**config.mk**
```make
export PLATFORM = asap7
export DESIGN_NAME = msk_share_encoder
export DESIGN_NICKNAME = d
export VERILOG_FILES = /design/src/rtl/msk_pkg.sv /design/src/rtl/msk_rnd_gather.sv /design/src/rtl/msk_share_encoder.sv
export SDC_FILE = /design/constraint.sdc
export NUM_CORES = 1
export LEC_CHECK = 0
export ABC_AREA = 0
export BUFFER_PORTS_ARGS = -buffer_cell BUFx2_ASAP7_75t_R
export CORE_UTILIZATION = 40
export CORNER = TC
export CTS_BUF_LIST = BUFx2_ASAP7_75t_R
export CTS_CLUSTER_DIAMETER = 50
export CTS_CLUSTER_SIZE = 30
export DETAILED_ROUTE_END_ITERATION = 7
export PLACE_DENSITY = 0.62
export SLEW_MARGIN = 20
export SYNTH_ARGS = -nofsm -noshare
export SYNTH_HDL_FRONTEND = slang
export SYNTH_SLANG_ARGS = --single-unit
```
**constraint.sdc**
```tcl
# times in ps, capacitances in fF
create_clock -name clk -period 255 [get_ports clk]
set_clock_uncertainty 15 [all_clocks]
set_input_delay 25.5 -clock clk [delete_from_list [all_inputs] [get_ports clk]]
set_output_delay 25.5 -clock clk [all_outputs]
set_load 10 [all_outputs]
```
**src/rtl/msk_pkg.sv**
```systemverilog
// Shared definitions for the masked datapath: randomness sizing, bit-sliced
// share indexing and the share-encoder FSM state encoding.
package msk_pkg;

    typedef enum logic [1:0] {
        StFill = 2'd0,
        StLoad = 2'd1,
        StOut  = 2'd2
    } msk_enc_state_e;

    // Number of RW-bit beats needed to cover the (d-1)*W fresh random bits of one word.
    function automatic int unsigned n_rnd_beats(input int unsigned d,
                                                input int unsigned w,
                                                input int unsigned rw);
        return ((d - 1) * w + rw - 1) / rw;
    endfunction

    // Position of share k of bit i in a bit-sliced d-share vector.
    function automatic int unsigned sh_idx(input int unsigned i,
                                           input int unsigned k,
                                           input int unsigned d);
        return d * i + k;
    endfunction

endpackage

```
**src/rtl/msk_rnd_gather.sv**
```systemverilog
// Collects NB beats of PRNG output into an (d-1)*W-bit buffer, one beat per
// accepted handshake, and pulses last_o on the beat that completes the buffer.
module msk_rnd_gather
    import msk_pkg::*;
#(
    parameter int unsigned d  = 2,
    parameter int unsigned W  = 32,
    parameter int unsigned RW = 32
) (
    input  logic                  clk_i,
    input  logic                  rst_ni,
    input  logic                  en_i,
    input  logic                  clear_i,
    input  logic [RW-1:0]         rnd_i,
    input  logic                  rnd_valid_i,
    output logic                  rnd_ready_o,
    output logic                  last_o,
    output logic [(d-1)*W-1:0]    buf_o
);

    localparam int unsigned NR = (d - 1) * W;
    localparam int unsigned NB = n_rnd_beats(d, W, RW);
    localparam int unsigned CW = $clog2(NB + 1);

    logic [CW-1:0] cnt_q, cnt_d;
    logic          full_q, full_d;
    logic [NR-1:0] buf_q, buf_d;
    logic          fire;

    assign rnd_ready_o = en_i & ~full_q;
    assign fire        = rnd_ready_o & rnd_valid_i;
    assign last_o      = fire && (cnt_q == CW'(NB - 1));
    assign buf_o       = buf_q;

    always_comb begin
        cnt_d  = cnt_q;
        full_d = full_q;
        buf_d  = buf_q;
        if (clear_i) begin
            // Buffer is spent once a word has been shared with it.
            cnt_d  = '0;
            full_d = 1'b0;
            buf_d  = '0;
        end else if (fire) begin
            // Bits of the last beat beyond NR have no destination and are dropped.
            for (int j = 0; j < int'(NR); j++) begin
                if (cnt_q == CW'(j / int'(RW))) begin
                    buf_d[j] = rnd_i[j % int'(RW)];
                end
            end
            if (last_o) begin
                cnt_d  = '0;
                full_d = 1'b1;
            end else begin
                cnt_d = cnt_q + CW'(1);
            end
        end
    end

    always_ff @(posedge clk_i) begin
        if (!rst_ni) begin
            cnt_q  <= '0;
            full_q <= 1'b0;
            buf_q  <= '0;
        end else begin
            cnt_q  <= cnt_d;
            full_q <= full_d;
            buf_q  <= buf_d;
        end
    end

endmodule

```
**src/rtl/msk_share_encoder.sv**
```systemverilog
// Turns unmasked W-bit words into bit-sliced d-share Boolean sharings using
// fresh PRNG randomness; plaintext only ever feeds the share-0 XOR tree.
module msk_share_encoder
    import msk_pkg::*;
#(
    parameter int unsigned d  = 2,
    parameter int unsigned W  = 32,
    parameter int unsigned RW = 32
) (
    input  logic             clk,
    input  logic             rst_n,
    input  logic [W-1:0]     data_in,
    input  logic             in_valid,
    output logic             in_ready,
    input  logic [RW-1:0]    rnd_in,
    input  logic             rnd_valid,
    output logic             rnd_ready,
    output logic [d*W-1:0]   sh_out,
    output logic             out_valid,
    input  logic             out_ready
);

    localparam int unsigned NR = (d - 1) * W;

    msk_enc_state_e state_q, state_d;
    logic           run_q;
    logic [d*W-1:0] sh_q, sh_d;
    logic [NR-1:0]  rnd_buf;
    logic           gather_en;
    logic           accept;
    logic           last_beat;

    msk_rnd_gather #(
        .d  (d),
        .W  (W),
        .RW (RW)
    ) u_gather (
        .clk_i       (clk),
        .rst_ni      (rst_n),
        .en_i        (gather_en),
        .clear_i     (accept),
        .rnd_i       (rnd_in),
        .rnd_valid_i (rnd_valid),
        .rnd_ready_o (rnd_ready),
        .last_o      (last_beat),
        .buf_o       (rnd_buf)
    );

    // Handshake outputs come from state flops only; run_q keeps rnd_ready low
    // during the reset cycle itself.
    always_comb begin
        state_d   = state_q;
        gather_en = 1'b0;
        in_ready  = 1'b0;
        out_valid = 1'b0;
        unique case (state_q)
            StFill: begin
                gather_en = run_q;
                if (last_beat) begin
                    state_d = StLoad;
                end
            end
            StLoad: begin
                in_ready = 1'b1;
                if (in_valid) begin
                    state_d = StOut;
                end
            end
            StOut: begin
                out_valid = 1'b1;
                if (out_ready) begin
                    state_d = StFill;
                end
            end
            default: state_d = StFill;
        endcase
    end

    assign accept = in_ready & in_valid;

    always_comb begin
        logic acc;
        sh_d = '0;
        acc  = 1'b0;
        for (int unsigned i = 0; i < W; i++) begin
            acc = data_in[i];
            for (int unsigned k = 1; k < d; k++) begin
                sh_d[sh_idx(i, k, d)] = rnd_buf[(k - 1) * W + i];
                acc = acc ^ rnd_buf[(k - 1) * W + i];
            end
            sh_d[sh_idx(i, 0, d)] = acc;
        end
    end

    always_ff @(posedge clk) begin
        if (!rst_n) begin
            state_q <= StFill;
            run_q   <= 1'b0;
            sh_q    <= '0;
        end else begin
            state_q <= state_d;
            run_q   <= 1'b1;
            if (accept) begin
                sh_q <= sh_d;
            end
        end
    end

    assign sh_out = sh_q;

endmodule

```
==> run summary, run 1 <==
The final reports fail on negative setup slack. The average wire per cell in the routed design came out at 1.65 µm. The final number of hold-violating endpoints came out at 0. The TritonCTS sink count is 101. The cell sitting at the root of the clock tree is a BUFx2_ASAP7_75t_R. The routed length on M3 is 620 µm. In the layout the commonest cells are BUFx2_ASAP7_75t_R, INVx1_ASAP7_75t_R, DFFHQNx1_ASAP7_75t_R, OAI22x1_ASAP7_75t_R. The flow ran to the end, but the final reports show violations. The simple-gate share of the synthesized area is 0.0583. The final setup violation count came out at 2. The wire length on M4 came out at 104 µm. After synthesis the netlist holds a flip-flop and latch count of 101. The measured slew at the worst slew-check pin is 96.1 ps. For this run, the total global-route usage over all layers was measured as 0.0782.

The tightest min-delay check is of the input pin to register type. The cell total after placement came out at 616. TritonCTS built the clock tree. The count of different cell masters after synthesis is 20.

The count of routing violations after the opening detailed-route iteration came out at 38. The utilization of the core after routing came out at 0.567. In the final layout, the share of cells above drive strength 1 is 0.528. The leakage power figure came out at 74.3 nW.

The kind of launch point of the worst setup path is a register. Once layout is complete, the cells apart from fillers number 810. The critical path data arrival time came out at 223 ps.

The power after layout came out at 940 µW. In this run the remaining antenna-violating nets after routing total 0. The M2 wire length is 528 µm.

The final worst-path cycle share came out at 1.03. The capturing element type of the critical path is an output port. After detailed routing, the number of remaining DRC violations is 0. The vias per cell is 5.95. The clock-pin slew on the worst setup and hold paths is 48 ps. The die area is 211 µm².

The largest family of logic cells by synthesized area is compound AO/OA/AOI/OAI gates. The number of slew-limit violations in the final report is 0. The maximum clock path buffer count came out at 2. The pin count of the biggest net entering global routing came out at 43. The global-route wire length before repair came out at 2140 µm.

The post-synthesis instance area is 62.7 µm². The layout filler cell count came out at 795. The count of buffers from port buffering came out at 135. The detailed placement HPWL is 882 µm. The weighted congestion reported at the end of routability-driven placement came out at 0.541. The compound-cell area share of the yosys netlist is 0.263. The final critical delay including setup and external delays is 263 ps. The mean post-synth cell area is 0.153 µm². The number of nets handed over by synthesis was 478. The count of mapped cells out of synthesis came out at 409. The via count of the first global-routing pass is 4773. In this run the worst path has a maximum fanout of 4. Setup repair after global routing could not meet its margin everywhere.

The top layer reached by signal wires is M5. The row count came out at 46. Measured along the y axis, the die boundary spans 14.5 µm. The yosys synthesis warning count came out at 1. The power per unit of standard cell area is 10700 mW/mm².

During I/O placement, the number of pins put on the boundary was 136. Derived from the worst setup path, the maximum achievable clock frequency is 3800 MHz. In this run the horizontal extent of the chip is 14.5 µm. The total global routing overflow came out at 0. The tightest slew margin relative to the limit came out at 0.700. Summing over every cut layer, the via total after detailed routing is 4816. The H-tree was split into 3 levels. The number of nets in the layout came out at 782. The tool flagged a number of max-cap violations equal to 0. The starting utilization of the core area is 0.405. The area of the core came out at 155 µm². The first detailed-routing pass ran for 4 iterations. The adder and majority gate portion of the synthesized area is 0. Leaving out fill and tap cells, the most frequent cell in the layout is BUFx2_ASAP7_75t_R.

The layout overhead on the synthesized area is 40.1%. TritonCTS created 9 clock buffers. For this run, the register share of the synthesized area comes to 0.470. The insertion delay of the later-clocked pin in the worst-skew pair is 72 ps. The post-detailed-routing wire length came out at 1330 µm.

The total inserted antenna cells is 0. The required time of the worst setup path is 215 ps. The largest voltage drop on the vdd net came out at 2.97 mV. The critical path class is register to output port.

The post-synthesis xor/xnor area fraction is 0.0818. After layout, the worst setup slack is -8.05 ps.
==> report_power, final <==
| part | internal [mW] | switching (mW) |
|---|---|---|
| sequential | 0.493 | 0.0217 |
| combinational | 0.112 | 0.105 |
| clock | 0.0501 | 0.158 |
==> path summary, 6_finish.rpt <==
| kind | start | to | slack, ps | depth (start not counted) |
|---|---|---|---|---|
| max reg2reg | state_q[0] | sh_out[52] | 4 | 4 |
| max | state_q[1] | rnd_ready | -8 | 3 |
| min | rnd_valid | u_gather.cnt_q | 6 | 3 |
| min reg2reg | sh_out[46] | sh_out[46] | 35 | 1 |
==> worst max-delay path: stages, from the launching register on <==
cell	delay, ps
DFFHQNx1_ASAP7_75t_R	63
BUFx3_ASAP7_75t_R	23
AND4x2_ASAP7_75t_R	37
BUFx6f_ASAP7_75t_R	25
==> registers in the layout, summed over array words and instances, names as in the netlist <==
| register | flops |
|---|---|
| sh_out | 64 |
| u_gather.buf_o | 32 |
| state_q | 2 |
| run_q | 1 |
| u_gather.cnt_q | 1 |
| u_gather.full_q | 1 |
==> metrics by stage <==
step	setup WS (ps)	instance area (µm²)	setup TNS [ps]	hold WS (ps)
detailed placement	22.2	73.2	0	18.0
CTS	-11.7	84.3	-15.3	-36.3
global placement	25.8	73.2	0	17.8
floorplan	15.8	62.7	0	-0.106
finish	-8.05	87.9	-8.31	6.34
global route	-21.0	87.9	-45.2	1.01
==> kinds of logic after synthesis <==
group | after synthesis
buffers and inverters | 135
flip-flops | 101
AO/OA/AOI/OAI | 100
AND/OR/NAND/NOR | 41
XOR/XNOR | 32
==> Yosys cell counts <==
| cell type | count | area (µm²) |
|---|---|---|
| DFFHQNx1_ASAP7_75t_R | 101 | 29.5 |
| AND3x1_ASAP7_75t_R | 32 | 2.80 |
| OR3x1_ASAP7_75t_R | 1 | 0.0875 |
| BUFx4f_ASAP7_75t_R | 4 | 0.467 |
| AOI21x1_ASAP7_75t_R | 2 | 0.233 |
| AOI211x1_ASAP7_75t_R | 1 | 0.175 |
| AO31x2_ASAP7_75t_R | 1 | 0.233 |
| BUFx2_ASAP7_75t_R | 17 | 1.24 |
| OR4x1_ASAP7_75t_R | 2 | 0.204 |
| OR5x1_ASAP7_75t_R | 1 | 0.117 |
| BUFx6f_ASAP7_75t_R | 4 | 0.583 |
| AND2x2_ASAP7_75t_R | 2 | 0.175 |
| BUFx3_ASAP7_75t_R | 5 | 0.437 |
| OAI22x1_ASAP7_75t_R | 64 | 9.33 |
| AND4x1_ASAP7_75t_R | 1 | 0.102 |
| AOI221x1_ASAP7_75t_R | 32 | 6.53 |
| XOR2x2_ASAP7_75t_R | 32 | 5.13 |
| NAND2x1_ASAP7_75t_R | 2 | 0.175 |
| INVx1_ASAP7_75t_R | 102 | 4.46 |
| BUFx12f_ASAP7_75t_R | 3 | 0.787 |
==> final cells by class <==
class                           count  area (µm²)  share of cell area
Timing Repair Buffer              326        24.7               0.281
Sequential cell                   101        29.5               0.335
Multi-Input combinational cell    173        25.4               0.289
Clock inverter                      6       0.467             0.00531
Clock buffer                       10       0.729             0.00829
Inverter                          102        4.48              0.0509
Tap cell                           92        2.68              0.0305
==> timing repair <==
item | in CTS | in global routing
pin swaps | 1 | 0
endpoints found under the setup margin | 3 | 3
hold buffers | 128 | 45
setup buffers | 3 | 2
resized for setup | 11 | 2
hold endpoints to repair | 67 | 22
==> per-layer routing <==
layer,vias to the layer above,global-route usage
M7,-,0
M6,0,0
M5,0,0.0372
M4,82,0.0297
M3,215,0.151
M2,2544,0.166
M1,1975,-
(Power assumes the default switching activity.)
==> run 2: changes to the inputs <==
--- a/config.mk
+++ b/config.mk
@@ -7,13 +7,13 @@
 export LEC_CHECK = 0
 export ABC_AREA = 0
 export BUFFER_PORTS_ARGS = -buffer_cell BUFx2_ASAP7_75t_R
-export CORE_UTILIZATION = 40
+export CORE_UTILIZATION = 30
 export CORNER = TC
 export CTS_BUF_LIST = BUFx2_ASAP7_75t_R
 export CTS_CLUSTER_DIAMETER = 50
 export CTS_CLUSTER_SIZE = 30
 export DETAILED_ROUTE_END_ITERATION = 7
-export PLACE_DENSITY = 0.62
+export PLACE_DENSITY = 0.49
 export SLEW_MARGIN = 20
 export SYNTH_ARGS = -nofsm -noshare
 export SYNTH_HDL_FRONTEND = slang
==> run 2 against run 1 <==
Compared with the run above:
- the flow still finishes with violations (negative setup slack)
- final area rose by 0.88%
- flip-flop and latch count did not move
- highest routed layer unchanged
- global-route usage is 1.4 points lower
- routed wire length up 4.5%
- cell count increased by 2.2%
- critical path depth is 1 higher
- non-clock buffer count up 4
- power increased by 0.18%
- largest cell class unchanged
- sequential share of layout area is 0.29 points lower
- worst setup slack worse by 5.6 ps
==> run summary, run 2 (same netlist as run 1, synthesis figures left out) <==
The share of total power in the clock network came out at 0.221 (about the same). The worst-case reg-to-reg path depth is 4 (unchanged). The CTS buffer count came out at 9 (unchanged). The global-route wire length before repair came out at 2210 µm (+3.4%). The height of the chip is 16.5 µm (+13%). In this run the critical register-to-register path is launched from state_q[1]. The row count is 53 (+15%). The cell-internal power was 654 µW (-0.25%). The combinational share of power is 0.233 (+0.002). The startpoint of the tightest hold check path is rnd_valid. The level count of the clock H-tree is 3 (unchanged). In the layout the commonest cells are BUFx2_ASAP7_75t_R, INVx1_ASAP7_75t_R, DFFHQNx1_ASAP7_75t_R, OAI22x1_ASAP7_75t_R. The utilization of the core after routing is 0.430 (-0.138). The number of slew-limit violations in the final report is 0 (unchanged).

The required time of the worst setup path is 292 ps (+78 ps). The overall routing resource usage is 0.0637 (-0.0145). The library cell used most frequently in the layout, excluding fill and tap cells, is BUFx2_ASAP7_75t_R.

The final number of hold-violating endpoints came out at 0 (unchanged). The largest voltage drop on the vdd net came out at 2.38 mV (-20%). The critical path data arrival time came out at 306 ps (+83 ps).

Compared with the post-synthesis result, the final layout area differs by 41.4%. The critical path class is register to register. The final reports fail on negative setup slack. Setup repair after global routing could not meet its margin everywhere. The root cell of the clock tree is BUFx2_ASAP7_75t_R.

The final critical delay including setup and external delays came to 269 ps (+5.58 ps). The total inserted antenna cells is 0 (unchanged). The end of the worst register-to-register path is sh_out[43]. The share of post-route cells with drive strength above 1 came to 0.529 (+0.00123).

The horizontal die dimension came to 16.5 µm (+13%). The antenna violation net count after detailed routing came to 0 (unchanged). The count of maximum capacitance violations came out at 0 (unchanged). The net switching fraction of the power came out at 0.306 (+0.00298).

The starting utilization of the core area came out at 0.304 (-0.101). The sequential share of power is 0.546 (about the same). The number of flip-flops under the largest register name is 64 (unchanged). The final worst-path cycle share is 1.05 (+0.0219). The biggest fanout along the worst timing path is 39 (+35). The count of routing violations after the opening detailed-route iteration came to 92 (+140%). The final worst-path setup slack came out at -13.6 ps (-5.58 ps).

The worst setup path is launched from a register. The vias per cell is 5.75 (-3.4%). The post-detailed-routing wire length is 1390 µm (+4.5%).

The leakage power figure was 74.8 nW (+0.60%). The weighted congestion reported at the end of routability-driven placement came out at 0.518 (-4.2%). The run finished, with violations left. The pin count of the biggest net entering global routing came out at 40 (-7.0%). The average wire per cell in the routed design was 1.68 µm (+2.2%). The insertion delay of the later-clocked pin in the worst-skew pair came out at 71 ps (about the same). The die area came out at 271 µm² (+28%). The maximum clock path buffer count came out at 2 (unchanged). The I/O pin total came out at 136 (unchanged). The cell count of the worst hold path came to 3 (unchanged). The power per unit of standard cell area is 10600 mW/mm² (-0.69%). The via count of the first global-routing pass came to 4751 (-0.46%). The minimum setup slack among reg-to-reg paths is -14 ps (-18 ps). The critical path starts at state_q[1]. The highest attainable clock frequency is 3720 MHz (-2.1%). The count of buffers from port buffering came to 135 (unchanged).

The net switching power is 288 µW (+1.2%). The TritonCTS sink count is 101 (unchanged). The worst min-delay path class is input pin to register. The capturing element type of the critical path is a register. For hold timing, the worst endpoint is u_gather.cnt_q. The final setup violation count came out at 20 (+18). The tightest slew margin relative to the limit was 0.683 (-0.0165). The measured slew at the worst slew-check pin came out at 101 ps (+5.29 ps). The detailed-routing iteration count for the pre-antenna-repair pass came out at 2 (-2). The total negative slack for setup checks is -183 ps (-174 ps).

The area of the core is 206 µm² (+33%). The total via count after detailed routing is 4758 (-1.2%). The detailed placement HPWL came out at 948 µm (+7.4%). The total global routing overflow is 0 (unchanged). The number of remaining DRC errors is 0 (unchanged). The number of nets in the layout is 786 (+0.51%).

TritonCTS built the clock tree. The clock-pin slew on the worst setup and hold paths came out at 48 ps (about the same).
==> run 2: cell types whose count changed in the layout (fill, tap and decap cells not counted), sizes merged <==
cell,before,now
BUF,336,339
INV,108,109
==> run 2: how the worst max path moves through the flow <==
stage                 endpoint  slack, ps  cells past startpoint
global route         rnd_ready        -26                      3
finish              sh_out[43]        -14                      4
CTS                  rnd_ready        -18                      3
global placement    sh_out[37]         30                      4
detailed placement  sh_out[48]         28                      4
floorplan           sh_out[20]         16                      5
==> run 2: area by class of cell <==
class                   instances  area [µm²]
flip-flops and latches        101        29.5
clock inverters                 7       0.525
inverters                     102        4.46
fillers                      1036         118
multi-input cells             173        25.3
repair buffers                330        25.2
clock buffers                   9       0.656
well taps                     106        3.09
==> run 2: power by group through the flow <==
stage,registers [mW],clock network (mW),logic (mW)
5_1_grt,0.516,0.227,0.229
6_report,0.514,0.208,0.219
2_1_floorplan,0.534,0,0.129
3_5_place_dp,0.536,0,0.162
4_1_cts,0.514,0.215,0.208
3_3_place_gp,0.536,0,0.160
==> run 2: critical path, cell delays in order (launching register included) <==
cell	delay (ps)
DFFHQNx1_ASAP7_75t_R	63
INVx1_ASAP7_75t_R	19
OR4x1_ASAP7_75t_R	54
BUFx24_ASAP7_75t_R	38
OAI22x1_ASAP7_75t_R	28
==> run 2: through the flow <==
| step | power [mW] | worst slack (ps) | hold WS [ps] | std cells | cell area, µm² |
|---|---|---|---|---|---|
| 3_5_place_dp | 0.698 | 28.5 | 18.4 | 632 | 74.2 |
| 2_1_floorplan | 0.663 | 15.8 | -0.106 | 409 | 62.7 |
| 4_1_cts | 0.938 | -18.4 | -37.4 | 781 | 85.2 |
| 6_report | 0.942 | -13.6 | 5.40 | 828 | 88.7 |
| 5_1_grt | 0.972 | -25.9 | 0.0474 | 828 | 88.7 |
| 3_3_place_gp | 0.696 | 30.3 | 17.6 | 632 | 74.2 |
==> run 2: layer usage <==
layer  GRT usage  wire, µm
M3         0.121       629
M2         0.141       586
M5        0.0276        69
M6             0         0
M4        0.0238       108
M7             0         0
==> run 2: repair_timing <==
action	CTS	global route
gates resized for setup	6	0
pin swaps	1	1
endpoints found under the hold margin	68	24
hold buffers	132	46
setup buffers	1	1
setup endpoints to repair	3	3
